===== config.mk =====
export PLATFORM = ihp-sg13g2
export DESIGN_NAME = dzcpu_uop_sequencer
export DESIGN_NICKNAME = d
export VERILOG_FILES = /design/src/rtl/dzcpu_uop_sequencer.sv
export SDC_FILE = /design/constraint.sdc
export NUM_CORES = 1
export LEC_CHECK = 0
export ABC_AREA = 1
export BUFFER_PORTS_ARGS = -buffer_cell sg13g2_buf_2
export CAP_MARGIN = 20
export CORE_MARGIN = 20
export CORE_UTILIZATION = 46
export DETAILED_ROUTE_END_ITERATION = 7
export MAX_ROUTING_LAYER = Metal4
export PLACE_DENSITY = 0.84
export SLEW_MARGIN = 20
export SYNTH_ARGS = -nofsm -noshare
export SYNTH_HDL_FRONTEND = slang
export SYNTH_SLANG_ARGS = --single-unit
export TNS_END_PERCENT = 5

===== constraint.sdc =====
create_clock -name iClock -period 1.2 [get_ports iClock]
set_input_delay 0.06 -clock iClock [delete_from_list [all_inputs] [get_ports iClock]]
set_output_delay 0.06 -clock iClock [all_outputs]
set_load 0.02 [all_outputs]

===== src/rtl/dzcpu_uop_sequencer.sv =====
// dzcpu_uop_sequencer: micro-program sequencer for the dzcpu core.
// Latches each fetched opcode, jumps to its flow start address (regular or
// CB table), walks the micro-program counter through the uop ROM, and
// decodes each uop's flow-control field into PC-increment, flag-update and
// end-of-flow strobes for the datapath.
// Optional build macro: DZCPU_USEQ_WDOG_EN adds a per-flow uop watchdog that
// forces end-of-flow after P_WDOG_MAX uops and raises a sticky oUopError.
module dzcpu_uop_sequencer #(
  parameter logic [4:0] P_JCB      = 5'd20,
  parameter logic [7:0] P_WDOG_MAX = 8'd255
) (
  input  logic        iClock,
  input  logic        iReset,
  input  logic [7:0]  iMop,
  input  logic [7:0]  iFlowIdx,
  input  logic [7:0]  iCbFlowIdx,
  input  logic [12:0] iUop,
  input  logic        iFlagZ,
  input  logic        iStall,
  output logic [7:0]  oUpc,
  output logic [7:0]  oOpcode,
  output logic        oCbMode,
  output logic        oUopValid,
  output logic [4:0]  oOp,
  output logic [3:0]  oOperand,
  output logic        oPcInc,
  output logic        oFlagUpdate,
  output logic        oEof,
  output logic        oUopError
);

  typedef enum logic [1:0] {
    ST_RST,
    ST_DISPATCH,
    ST_EXEC,
    ST_CB_DISPATCH
  } state_t;

  state_t     state_reg, state_next;
  logic [7:0] upc_reg, upc_next;
  logic [7:0] opcode_reg, opcode_next;
  logic       cb_mode_reg, cb_mode_next;
  logic       uop_error_reg, uop_error_next;

  logic [3:0] flow_code;
  logic [4:0] uop_op;
  logic       pc_inc;
  logic       flag_upd;
  logic       flow_end;

`ifdef DZCPU_USEQ_WDOG_EN
  logic [7:0] wdog_cnt_reg, wdog_cnt_next;
`endif

  assign flow_code = iUop[12:9];
  assign uop_op    = iUop[8:4];

  assign oUpc      = upc_reg;
  assign oOpcode   = opcode_reg;
  assign oCbMode   = cb_mode_reg;
  assign oUopError = uop_error_reg;

  // Next-state, register updates and per-uop datapath strobes.
  always_comb begin
    state_next     = state_reg;
    upc_next       = upc_reg;
    opcode_next    = opcode_reg;
    cb_mode_next   = cb_mode_reg;
    uop_error_next = uop_error_reg;
`ifdef DZCPU_USEQ_WDOG_EN
    wdog_cnt_next  = wdog_cnt_reg;
`endif
    pc_inc      = 1'b0;
    flag_upd    = 1'b0;
    flow_end    = 1'b0;
    oUopValid   = 1'b0;
    oOp         = 5'd0;
    oOperand    = 4'd0;
    oPcInc      = 1'b0;
    oFlagUpdate = 1'b0;
    oEof        = 1'b0;

    case (state_reg)
      ST_RST: begin
        state_next = ST_DISPATCH;
      end

      ST_DISPATCH: begin
        opcode_next = iMop;
        upc_next    = iFlowIdx;
        state_next  = ST_EXEC;
`ifdef DZCPU_USEQ_WDOG_EN
        wdog_cnt_next = 8'd0;
`endif
      end

      ST_CB_DISPATCH: begin
        opcode_next  = iMop;
        upc_next     = iCbFlowIdx;
        cb_mode_next = 1'b1;
        state_next   = ST_EXEC;
`ifdef DZCPU_USEQ_WDOG_EN
        wdog_cnt_next = 8'd0;
`endif
      end

      ST_EXEC: begin
        oOp      = uop_op;
        oOperand = iUop[3:0];

        // Codes 0 and 8..15 simply continue to the next uop.
        case (flow_code)
          4'd1: pc_inc = 1'b1;
          4'd2: flow_end = 1'b1;
          4'd3: begin
            pc_inc   = 1'b1;
            flow_end = 1'b1;
          end
          4'd4: begin
            flag_upd = 1'b1;
            flow_end = 1'b1;
          end
          4'd5: begin
            pc_inc   = 1'b1;
            flag_upd = 1'b1;
            flow_end = 1'b1;
          end
          4'd6: begin
            pc_inc   = 1'b1;
            flow_end = iFlagZ;
          end
          4'd7: begin
            pc_inc   = 1'b1;
            flow_end = ~iFlagZ;
          end
          default: ;
        endcase

`ifdef DZCPU_USEQ_WDOG_EN
        // This uop is the P_WDOG_MAX-th of the flow: cut the flow short.
        wdog_cnt_next = wdog_cnt_reg + 8'd1;
        if (wdog_cnt_reg == P_WDOG_MAX - 8'd1) begin
          flow_end       = 1'b1;
          uop_error_next = 1'b1;
        end
`endif

        // An ending flow code beats a jump to the CB table.
        if (flow_end) begin
          cb_mode_next = 1'b0;
          state_next   = ST_DISPATCH;
        end else if (uop_op == P_JCB) begin
          state_next = ST_CB_DISPATCH;
        end else begin
          upc_next = upc_reg + 8'd1;
        end

        oUopValid   = 1'b1;
        oPcInc      = pc_inc;
        oFlagUpdate = flag_upd;
        oEof        = flow_end;
      end

      default: state_next = ST_RST;
    endcase

    // A memory wait freezes every register and suppresses all strobes.
    if (iStall) begin
      state_next     = state_reg;
      upc_next       = upc_reg;
      opcode_next    = opcode_reg;
      cb_mode_next   = cb_mode_reg;
      uop_error_next = uop_error_reg;
`ifdef DZCPU_USEQ_WDOG_EN
      wdog_cnt_next  = wdog_cnt_reg;
`endif
      oUopValid   = 1'b0;
      oPcInc      = 1'b0;
      oFlagUpdate = 1'b0;
      oEof        = 1'b0;
    end
  end

  // State register; reset discards any in-flight flow immediately.
  always_ff @(posedge iClock or negedge iReset) begin
    if (!iReset) begin
      state_reg     <= ST_RST;
      upc_reg       <= 8'd0;
      opcode_reg    <= 8'd0;
      cb_mode_reg   <= 1'b0;
      uop_error_reg <= 1'b0;
`ifdef DZCPU_USEQ_WDOG_EN
      wdog_cnt_reg  <= 8'd0;
`endif
    end else begin
      state_reg     <= state_next;
      upc_reg       <= upc_next;
      opcode_reg    <= opcode_next;
      cb_mode_reg   <= cb_mode_next;
      uop_error_reg <= uop_error_next;
`ifdef DZCPU_USEQ_WDOG_EN
      wdog_cnt_reg  <= wdog_cnt_next;
`endif
    end
  end

endmodule


After elaboration in Yosys (flattened, before gate mapping)
Index checks and enable logic that the tools add are counted.
- flip-flop bits (word level): 19
- bits of input ports: 41
- output and inout bits: 31
- word-level logic and storage cells: 55
- add/sub/neg operators: 1
- equal/unequal tests: 15
- muxes and demuxes: 22
- bitwise logic cells: 2
- reduce and logical (&&, ||, !) cells: 11
- operators by type and width (cell ; number):
    case mux 8 bit (3 select lines) ; 1
    equality test 4 x 3 -> 1 bit (second input constant) ; 4
    two-way mux 8 bit ; 2
    two-way mux 1 bit ; 12
    adder 8 x 1 -> 8 bit (second input constant) ; 1
    equality test 4 x 2 -> 1 bit (second input constant) ; 2
    inequality test 2 bit (second input constant) ; 3
    case mux 2 bit (3 select lines) ; 1
    equality test 5 bit (second input constant) ; 1
    two-way mux 5 bit ; 1
    OR reduction 5 bit ; 1
    equality test 2 bit (second input constant) ; 2
    equality test 4 x 1 -> 1 bit (second input constant) ; 1
    two-way mux 2 bit ; 2
    two-way mux 4 bit ; 1
    AND reduction 2 bit ; 2
    AND reduction 4 bit ; 1
    OR reduction 2 bit ; 2
    OR reduction 4 bit ; 1
    inequality test 3 bit (second input constant) ; 1
    case mux 1 bit (3 select lines) ; 1
    AND reduction 3 bit ; 1
    nonzero test 3 bit ; 1
    equality test 2 x 1 -> 1 bit (second input constant) ; 1
    4 further kinds ; 5

Depth between registers and ports, before layout
Gate-level depths: netlist of the first run.
- depth in word-level cells: 6
- gate-level depth with buffers: 9

Least setup slack after synthesis of the first run
Ideal clock, no wire load.
- kind: flip-flop to output port
- start point: register state_reg[1]
- end point: output oFlagUpdate
- arrival: 0.996 ns
- slack: 0.144 ns
- cell stages (with the launch flop): 7
- buffers on the path: 0
- cell sequence: dfrbpq_1 -> inv_8 -> nor2_2 -> inv_2 -> nor2_1 -> nand2b_1 -> nor3_1
- cells in the longest elaborated chain, start to end: 3
- RTL lines (item ; RTL line ; source):
    start: declaration ; 39 ; state_t state_reg, state_next;
    start signal: assignment ; 196 ; state_reg <= state_next;
    equality test 2 bit ; 83 ; case (state_reg)
    two-way mux 1 bit ; 83 ;
    two-way mux 1 bit ; 168 ; if (iStall) begin
    end: declaration ; 27 ; output logic oFlagUpdate,
Every way passes these cells.

Worst setup path after layout of the first run
Same ends and word-level chain as after synthesis.

==> flow_metrics.env, run 1 <==
export IMPL_slew_viol_final=0
export IMPL_viasPerCell=5.100
export IMPL_cts_tree="built"
export IMPL_holdWs_ps=62.96
export IMPL_die_x_um=107.0
export IMPL_overflow=0
export IMPL_clk_latency_ps=190
export IMPL_drv_cap=0
export IMPL_metal2_usage_pct=15.40
export IMPL_htree_num_levels=2
export IMPL_swShare_pct=35.05
export IMPL_drt_iter0_markers=57
export IMPL_hold_class="in2reg"
export IMPL_clock_fmax_mhz=924.5
export IMPL_cp_max_fo=6
export IMPL_ir_drop_v=0.01024
export IMPL_cts_made_buffers=5
export IMPL_tns_ps=0
export IMPL_grtUsageTotal_pct=8.713
export IMPL_post_dp_cell_area_um2=2718
export IMPL_antenna_left=0
export IMPL_setup_slack_ps=118.4
export IMPL_synth_nets=181
export IMPL_synthDistinctLibCells=25
export IMPL_syn_area_per_cell_um2=14.75
export IMPL_seqPwrFrac_pct=48.1
export IMPL_cts_buffer_depth=2
export IMPL_place_ws_ps=162.8
export IMPL_grt_busiest_layer="Metal2"
export IMPL_die_y_um=107.0
export IMPL_rr_worst_depth=6
export IMPL_yosysTopAreaCell="dfrbpq_1"
export IMPL_seq_area_frac_synth_pct=45.09
export IMPL_synthTopCellsByArea="dfrbpq_1 (45%), nand2_1 (7.4%), mux2_1 (7.0%)"
export IMPL_antenna_found_initial=0
export IMPL_hold_viol=0
export IMPL_row_count=17
export IMPL_netlist_instances=140
export IMPL_gp_congestion=0.7769
export IMPL_combPwrFrac_pct=44.7
export IMPL_drv_fanout=0
export IMPL_cts_sinks=19
export IMPL_die_area_um2=11450
export IMPL_area_delta_synth_final_pct=34.09
export IMPL_final_cell_area_um2=2769
export IMPL_yosysWarnings=1
export IMPL_yosys_cell_count_top_type="nand2_1"
export IMPL_regArea_um2=930.8
export IMPL_vias=1127
export IMPL_post_drt_wl_per_cell_um=22.41
export IMPL_ys_ff_latch=19
export IMPL_slew_headroom_pct=91.28
export IMPL_cp_required_ps=1140
export IMPL_drive_gt1_share_pct=38.91
export IMPL_p_per_area_nw_per_um2=1079
export IMPL_drc=0
export IMPL_rsz0062_at_grt="no"
export IMPL_whs_path_depth=2
export IMPL_multiInputGateArea_um2=965.3
export IMPL_synth_top_cell_area_share_pct=45.09
export IMPL_clkPwrFrac_pct=7.2
export IMPL_final_nets=263
export IMPL_path_clk_slew_ps=60
export IMPL_n_tap_cell=0
export IMPL_crit_type="reg2out"
export IMPL_grt_pass1_wl_um=7567
export IMPL_worst_pin_slew_ps=218.7
export IMPL_power_total_mw=2.988
export IMPL_dr_pass1_iters=4
export IMPL_synth_ff_type="dfrbpq_1"
export IMPL_grtUsagemetal3_pct=10.22
export IMPL_dp_hpwl_um=4211
export IMPL_cp_start_kind="flop"
export IMPL_cts_hold_buffers=0
export IMPL_cts_resized_gates=0
export IMPL_drt_wl_total_um=4953
export IMPL_crit_path_end_kind="output pin"
export IMPL_coreArea_um2=4287
export IMPL_worstPathArrival_ps=1020
export IMPL_diodes=0
export IMPL_p_sw_mw=1.047
export IMPL_grt_pass1_vias=1205
export IMPL_synthesis_area_um2=2065
export IMPL_portBuffers=70
export IMPL_grt_max_degree=9
export IMPL_root_buffer="buf_2"
export IMPL_outcome="finished, final reports clean"
export IMPL_internal_power_mw=1.941
export IMPL_globalRoutemetal4Util_pct=0
export IMPL_synth_common_cells="nand2_1 (21), dfrbpq_1 (19), inv_1 (16), nor2b_1 (12), a22oi_1 (10)"
export IMPL_setup_violations=0
export IMPL_power_leakage_nw=109.2
export IMPL_nFillCells=240
export IMPL_initial_core_util_pct=48.16
export IMPL_fin_crit_ps=1082
export IMPL_io_pins=72
export IMPL_min_period_over_period_pct=90.13
export IMPL_cts_setup_buffers=0
export IMPL_fin_worst_skew_ps=7.261
[per-layer routing]
layer	wire [um]	vias up
Metal5	0	-
Metal4	84	0
Metal3	2299	13
Metal2	2569	478
Metal1	-	636
[layout by cell type, fill, tap and decap left out]
| cell | Yosys | routed |
|---|---|---|
| a22oi_1 | 10 | 10 |
| o21ai_1 | 5 | 5 |
| nand2b_1 | 3 | 3 |
| nor3_2 | 1 | 1 |
| mux2_1 | 8 | 8 |
| a21oi_2 | 2 | 2 |
| dfrbpq_1 | 19 | 19 |
| nor2b_1 | 12 | 12 |
| inv_2 | 1 | 1 |
| nor2_1 | 9 | 9 |
| xnor2_1 | 2 | 2 |
| buf_1 | 1 | 8 |
| nand4_1 | 1 | 1 |
| buf_2 | 2 | 76 |
| a21oi_1 | 6 | 6 |
| inv_8 | 1 | 1 |
| nor3_1 | 3 | 3 |
| tielo | 1 | 1 |
| nand2_2 | 2 | 2 |
| inv_1 | 16 | 17 |
| nand2_1 | 21 | 21 |
| nor2_2 | 3 | 3 |
| and2_1 | 1 | 1 |
| nand3_1 | 9 | 9 |
[power by group through the flow]
stage | registers [mW] | clock network (mW) | logic, mW
5_1_grt | 1.46 | 0.243 | 1.47
2_1_floorplan | 1.59 | 0 | 0.733
3_5_place_dp | 1.45 | 0 | 1.34
3_3_place_gp | 1.45 | 0 | 1.34
6_report | 1.44 | 0.215 | 1.34
4_1_cts | 1.44 | 0.222 | 1.35
[layout make-up]
cell class / count / share of cell area, %
Multi-Input combinational cell: 98 / 34.86
Sequential cell: 19 / 33.62
Timing Repair Buffer: 79 / 25.36
Inverter: 18 / 4.063
Clock buffer: 5 / 1.638
Tie cell: 1 / 0.2621
Clock inverter: 1 / 0.1966
[through the flow]
stage / util [%] / std cells
2_1_floorplan: - / 140
4_1_cts: 64.58 / 221
6_report: 64.58 / 221
5_1_grt: 64.58 / 221
3_5_place_dp: 63.39 / 215
3_3_place_gp: 63.39 / 215
[worst max-delay path, cell delays in order, from the launching register on]
cell and delay, ps:
dfrbpq_1 270, inv_8 40, nor2_2 70, inv_2 70
nor2_1 80, nand2b_1 80, nor3_1 90, buf_2 120
[path summary, 6_finish.rpt]
check,slack (ps),start,end
worst max-delay path,120,state_reg[1]$_DFFE_PN0P_,oFlagUpdate
worst min-delay path,60,iMop[0],oOpcode[0]$_DFFE_PN0P_
worst max register to register,140,oUpc[1]$_DFFE_PN0P_,oUpc[6]$_DFFE_PN0P_
worst min register to register,310,oCbMode$_DFFE_PN0P_,oCbMode$_DFFE_PN0P_
max in group asynchronous,890,iReset,oUpc[1]$_DFFE_PN0P_
min in group asynchronous,90,iReset,oUpc[4]$_DFFE_PN0P_
[kinds of logic after synthesis]
| family | after synthesis | share of synthesized area [%] |
|---|---|---|
| flops | 19 | 45.09 |
| simple gates | 65 | 26.81 |
| compound gates | 23 | 11.50 |
| other cells | 1 | 0.3516 |
| buf+inv | 22 | 7.822 |
| xor+xnor | 2 | 1.406 |
| mux | 8 | 7.031 |
(Power assumes the default switching activity.)
==> inputs of run 2 (changes only) <==
PLACE_DENSITY = 0.81   (was 0.84)
==> flow_metrics.env, run 2 (same netlist as run 1, synthesis figures left out) <==
export IMPL_crit_family="simple AND/OR/NAND/NOR gates"
export IMPL_viasPerCell=5.482
export IMPL_overflow=0
export IMPL_power_leakage_nw=109.1
export IMPL_metal3_length_um=2370
export IMPL_final_common_cell="buf_2"
export IMPL_clkPwrFrac_pct=7.4
export IMPL_antenna_found_initial=0
export IMPL_vias=1228
export IMPL_coreArea_um2=4287
export IMPL_final_nets=266
export IMPL_drv_cap=0
export IMPL_final_cell_mix="buf_2 (75), nand2_1 (21), dfrbpq_1 (18)"
export IMPL_antenna_left=0
export IMPL_internal_power_mw=1.954
export IMPL_hold_class="in2reg"
export IMPL_clock_fmax_mhz=936.1
export IMPL_die_x_um=107.0
export IMPL_setup_violations=0
export IMPL_dr_pass1_iters=4
export IMPL_power_total_mw=3.049
export IMPL_htree_num_levels=2
export IMPL_io_pins=72
export IMPL_tns_ps=0
export IMPL_drt_metal2_wl_um=2953
export IMPL_swShare_pct=35.92
export IMPL_n_tap_cell=0
export IMPL_fin_worst_skew_ps=8.537
export IMPL_slew_viol_final=0
export IMPL_grtUsageTotal_pct=9.368
export IMPL_path_clk_slew_ps=60
export IMPL_cts_tree="built"
export IMPL_combPwrFrac_pct=45.2
export IMPL_whs_path_depth=2
export IMPL_worst_pin_slew_ps=216.7
export IMPL_r2r_slack_ps=130
export IMPL_grt_max_degree=9
export IMPL_reg2reg_to="oUpc[6]$_DFFE_PN0P_"
export IMPL_drive_gt1_share_pct=38.39
export IMPL_portBuffers=70
export IMPL_worstPathCellList="nand3_1 -> nor3_2 -> nand2_1 -> nand2_1 -> nand3_1 -> a22oi_1"
export IMPL_crit_path_top_delay_cell="dfrbpq_1"
export IMPL_cp_max_fo=5
export IMPL_holdPathEnd="oOpcode[6]$_DFFE_PN0P_"
export IMPL_cts_buffer_depth=2
export IMPL_drc=0
export IMPL_wl_metal4_um=58
export IMPL_post_dp_cell_area_um2=2716
export IMPL_holdWs_ps=54.94
export IMPL_crit_buf_inv=0
export IMPL_drv_fanout=0
export IMPL_clk_latency_ps=200
export IMPL_timing_rr_start="oUpc[2]$_DFFE_PN0P_"
export IMPL_cts_made_buffers=5
export IMPL_grt_pass1_vias=1246
export IMPL_die_y_um=107.0
export IMPL_hold_start="iMop[6]"
export IMPL_rr_worst_depth=6
export IMPL_nFillCells=235
export IMPL_crit_type="reg2reg"
export IMPL_drt_wl_total_um=5382
export IMPL_seqPwrFrac_pct=47.5
export IMPL_die_area_um2=11450
export IMPL_p_sw_mw=1.095
export IMPL_cts_sinks=19
export IMPL_outcome="finished, final reports clean"
export IMPL_area_delta_synth_final_pct=35.15
export IMPL_worstPathArrival_ps=1130
export IMPL_cp_required_ps=1260
export IMPL_diodes=0
export IMPL_drt_iter0_markers=57
export IMPL_row_count=17
export IMPL_grt_pass1_wl_um=8071
export IMPL_final_cell_area_um2=2791
export IMPL_fin_crit_ps=1068
export IMPL_crit_path_end_kind="flop"
export IMPL_ir_drop_v=0.006344
export IMPL_max_stage_delay_ps=220
export IMPL_slew_headroom_pct=91.36
export IMPL_hold_viol=0
export IMPL_gp_congestion=0.8010
export IMPL_p_per_area_nw_per_um2=1093
export IMPL_rsz0062_at_grt="no"
export IMPL_min_period_over_period_pct=89.02
export IMPL_cp_start_kind="flop"
export IMPL_initial_core_util_pct=48.16
export IMPL_fin_util_pct=65.09
export IMPL_dp_hpwl_um=4581
export IMPL_post_drt_wl_per_cell_um=24.03
export IMPL_root_buffer="buf_2"
[run 2: cell type report]
type | instances | area (um^2) | area share [%]
clock buffers | 5 | 45.36 | 1.625
clock inverters | 1 | 5.443 | 0.1951
inverters | 18 | 112.5 | 4.031
multi-input cells | 98 | 965.3 | 34.59
flip-flops and latches | 19 | 932.6 | 33.42
tie cells | 1 | 7.258 | 0.2601
repair buffers | 82 | 722.1 | 25.88
[run 2: routing by layer]
metal | vias to the layer above | share of wire [%] | track usage (%)
Metal4 | 0 | 1.1 | 0
Metal5 | - | 0 | -
Metal3 | 19 | 44 | 10.19
Metal2 | 569 | 55 | 17.64
Metal1 | 640 | - | -
[run 2: worst register-to-register path, stage by stage, from the launching register on]
cell and delay [ps]:
dfrbpq_1 220, nand3_1 180, nor3_2 180, nand2_1 110
nand2_1 50, nand3_1 70, a22oi_1 110
[run 2: metrics by stage]
| step | instances | setup WS [ps] |
|---|---|---|
| global placement | 215 | 191.8 |
| global route | 224 | 27.26 |
| floorplan | 140 | 143.5 |
| CTS | 221 | 81.98 |
| finish | 224 | 131.7 |
| detailed placement | 215 | 124.6 |
[run 2: power by group through the flow]
| stage | combinational, mW | clock [mW] | sequential [mW] |
|---|---|---|---|
| 2_1_floorplan | 0.733 | 0 | 1.59 |
| 3_3_place_gp | 1.33 | 0 | 1.44 |
| 3_5_place_dp | 1.35 | 0 | 1.46 |
| 4_1_cts | 1.36 | 0.234 | 1.45 |
| 5_1_grt | 1.51 | 0.257 | 1.47 |
| 6_report | 1.38 | 0.225 | 1.45 |
[run 2: repair_timing]
action / CTS / global route
hold buffers: 0 / 0
setup endpoints to repair: 0 / 3
resized for setup: 0 / 1
setup buffers: 0 / 3
[run 2: how the worst max path moves through the flow]
stage	startpoint	endpoint	slack (ps)	cells after the start
2_1_floorplan	state_reg[1]$_DFFE_PN0P_	oFlagUpdate	140	6
3_3_place_gp	oUpc[1]$_DFFE_PN0P_	oUpc[7]$_DFFE_PN0P_	190	7
3_5_place_dp	state_reg[1]$_DFFE_PN0P_	oUpc[5]$_DFFE_PN0P_	120	7
4_1_cts	state_reg[1]$_DFFE_PN0P_	oFlagUpdate	80	7
5_1_grt	oUpc[1]$_DFFE_PN0P_	oUpc[6]$_DFFE_PN0P_	30	6
6_report	oUpc[2]$_DFFE_PN0P_	oUpc[6]$_DFFE_PN0P_	130	6
==> inputs of run 3 (changes only) <==
ABC_AREA = default   (was 1)
ABC_CLOCK_PERIOD_IN_PS = 1150   (was default)
clock period = 1.15 ns   (was 1.2 ns; I/O delays follow)
==> flow_metrics.env, run 3 <==
export IMPL_grt_pass1_vias=1267
export IMPL_crit_path_top_delay_cell="dfrbpq_1"
export IMPL_synth_nets=177
export IMPL_final_cell_mix="buf_2 (77), dfrbpq_1 (17), mux2_1 (14)"
export IMPL_clkPwrFrac_pct=7.9
export IMPL_setup_violations=0
export IMPL_ir_drop_v=0.005244
export IMPL_swShare_pct=33.85
export IMPL_worstPathCellList="and3_1 -> nand4_1 -> mux2_1 -> a21oi_1 -> a22oi_1"
export IMPL_final_common_cell="buf_2"
export IMPL_max_stage_delay_ps=260
export IMPL_slew_headroom_pct=91.08
export IMPL_p_per_area_nw_per_um2=1037
export IMPL_syn_area_per_cell_um2=15.78
export IMPL_drt_metal2_wl_um=2862
export IMPL_viasPerCell=5.753
export IMPL_timing_rr_start="oUpc[0]$_DFFE_PN0P_"
export IMPL_cp_max_fo=7
export IMPL_metal3_length_um=2828
export IMPL_crit_path_end_kind="flop"
export IMPL_internal_power_mw=1.978
export IMPL_synthDistinctLibCells=26
export IMPL_hold_class="in2reg"
export IMPL_drc=0
export IMPL_yosys_cell_count_top_type="dfrbpq_1"
export IMPL_cts_hold_buffers=0
export IMPL_p_sw_mw=1.012
export IMPL_area_delta_synth_final_pct=34.32
export IMPL_hold_start="iMop[3]"
export IMPL_drive_gt1_share_pct=38.81
export IMPL_clk_latency_ps=190
export IMPL_final_nets=261
export IMPL_fin_crit_ps=1067
export IMPL_netlist_instances=136
export IMPL_ys_ff_latch=19
export IMPL_row_count=17
export IMPL_rr_worst_depth=5
export IMPL_diodes=0
export IMPL_post_drt_wl_per_cell_um=26.62
export IMPL_htree_num_levels=2
export IMPL_drv_cap=0
export IMPL_power_total_mw=2.990
export IMPL_io_pins=72
export IMPL_seq_area_frac_synth_pct=43.37
export IMPL_worstPathArrival_ps=1130
export IMPL_dp_hpwl_um=4890
export IMPL_tns_ps=0
export IMPL_power_leakage_nw=109.9
export IMPL_clock_fmax_mhz=937.4
export IMPL_drt_wl_total_um=5830
export IMPL_combPwrFrac_pct=42.0
export IMPL_reg2reg_to="oUpc[5]$_DFFE_PN0P_"
export IMPL_holdPathEnd="oOpcode[3]$_DFFE_PN0P_"
export IMPL_min_period_over_period_pct=92.76
export IMPL_crit_type="reg2reg"
export IMPL_cts_tree="built"
export IMPL_rsz0062_at_grt="no"
export IMPL_dr_pass1_iters=4
export IMPL_yosysWarnings=1
export IMPL_whs_path_depth=2
export IMPL_outcome="finished, final reports clean"
export IMPL_cts_sinks=19
export IMPL_antenna_left=0
export IMPL_die_x_um=108.3
export IMPL_root_buffer="buf_2"
export IMPL_worst_pin_slew_ps=223.7
export IMPL_grt_max_degree=9
export IMPL_synth_ff_type="dfrbpq_1"
export IMPL_coreArea_um2=4349
export IMPL_path_clk_slew_ps=60
export IMPL_drv_fanout=0
export IMPL_synthesis_area_um2=2146
export IMPL_grtUsageTotal_pct=9.519
export IMPL_synthTopCellsByArea="dfrbpq_1 (43%), mux2_1 (12%), o21ai_1 (4.6%)"
export IMPL_vias=1260
export IMPL_seqPwrFrac_pct=50.1
export IMPL_synth_common_cells="dfrbpq_1 (19), mux2_1 (14), nor2_1 (13), o21ai_1 (11), and2_1 (10)"
export IMPL_synth_top_cell_area_share_pct=43.37
export IMPL_grt_pass1_wl_um=8769
export IMPL_hold_viol=0
export IMPL_die_area_um2=11730
export IMPL_initial_core_util_pct=49.35
export IMPL_cp_required_ps=1210
export IMPL_r2r_slack_ps=80
export IMPL_antenna_found_initial=0
export IMPL_overflow=0
export IMPL_yosysTopAreaCell="dfrbpq_1"
export IMPL_portBuffers=70
export IMPL_fin_worst_skew_ps=8.146
export IMPL_gp_congestion=0.7632
export IMPL_drt_iter0_markers=91
export IMPL_die_y_um=108.3
export IMPL_cp_start_kind="flop"
export IMPL_cts_made_buffers=5
export IMPL_n_tap_cell=0
export IMPL_cts_buffer_depth=2
export IMPL_slew_viol_final=0
export IMPL_wl_metal4_um=138
## run 3: changes by cell type after synthesis, sizes merged, moves of 3 or more
cell,previous run,this run
and2,1,10
nand3,9,3
o21ai,5,11
nor2b,12,2
a22oi,10,7
nand2,23,9
a21o,0,3
mux2,8,14
nor4,0,3
inv,18,9
a221oi,0,6
buf,4,7
## run 3: cells by family after synthesis
kind of cell | after synthesis | synth area share (%)
and+or+nand+nor | 51 | 20.80
buffers and inverters | 16 | 5.495
other | 1 | 0.3382
xor gates and xnor gates | 2 | 1.353
muxes | 14 | 11.84
AOI/OAI and AO/OA | 33 | 16.81
DFF | 19 | 43.37
## run 3: what timing repair did
item                       in CTS  in global routing
hold endpoints to repair        0                  0
setup endpoints to repair       8                 21
setup buffers                   0                  3
gates resized for setup         3                  4
## run 3: final cells by class
| cell class | instances | area [um^2] |
|---|---|---|
| Inverter | 9 | 50.80 |
| Sequential cell | 19 | 934.4 |
| Timing Repair Buffer | 84 | 740.3 |
| Tie cell | 1 | 7.258 |
| Clock inverter | 1 | 5.443 |
| Fill cell | 226 | 1466 |
| Multi-Input combinational cell | 100 | 1100 |
| Clock buffer | 5 | 45.36 |
## run 3: per-stage QoR
step	area, um^2	hold WS [ps]	util [%]	instances	setup WS (ps)
final	2883	61.98	66.29	219	83.24
after CTS	2854	54.18	65.62	216	6.017
after floorplan	2146	154.5	-	136	150.3
after global routing	2883	36.24	66.29	219	3.956
after detailed placement	2794	253.3	64.25	210	39.36
after global placement	2794	247.0	64.25	210	86.16
## run 3: worst max path at each step
stage | start | end | slack, ps
6_report | oUpc[0]$_DFFE_PN0P_ | oUpc[5]$_DFFE_PN0P_ | 80
5_1_grt | state_reg[1]$_DFFE_PN0P_ | oOp[1] | 4
4_1_cts | state_reg[0]$_DFFE_PN0P_ | oOpcode[5]$_DFFE_PN0P_ | 6
3_5_place_dp | state_reg[0]$_DFFE_PN0P_ | oOpcode[5]$_DFFE_PN0P_ | 40
3_3_place_gp | oUpc[0]$_DFFE_PN0P_ | oUpc[5]$_DFFE_PN0P_ | 90
2_1_floorplan | iUop[10] | oUpc[0]$_DFFE_PN0P_ | 150
## run 3: power by group through the flow
stage	sequential (mW)	combinational, mW	clock, mW
after floorplan	1.61	0.628	0
after global placement	1.49	1.19	0
after CTS	1.49	1.24	0.240
after detailed placement	1.50	1.23	0
after global routing	1.53	1.36	0.268
final	1.50	1.26	0.235
## run 3: critical path: cells and delay by family (launching register included)
kind,cells,cell delay (ps)
compound gates,2,160
simple gates,2,370
mux,1,150
flops,1,260
## run 3: metal layers
| metal | part of all wire (%) | global-route usage, % | up-vias |
|---|---|---|---|
| Metal1 | - | - | 661 |
| Metal3 | 49 | 11.34 | 20 |
| Metal2 | 49 | 16.59 | 579 |
| Metal4 | 2.4 | 0 | 0 |
| Metal5 | 0 | - | - |
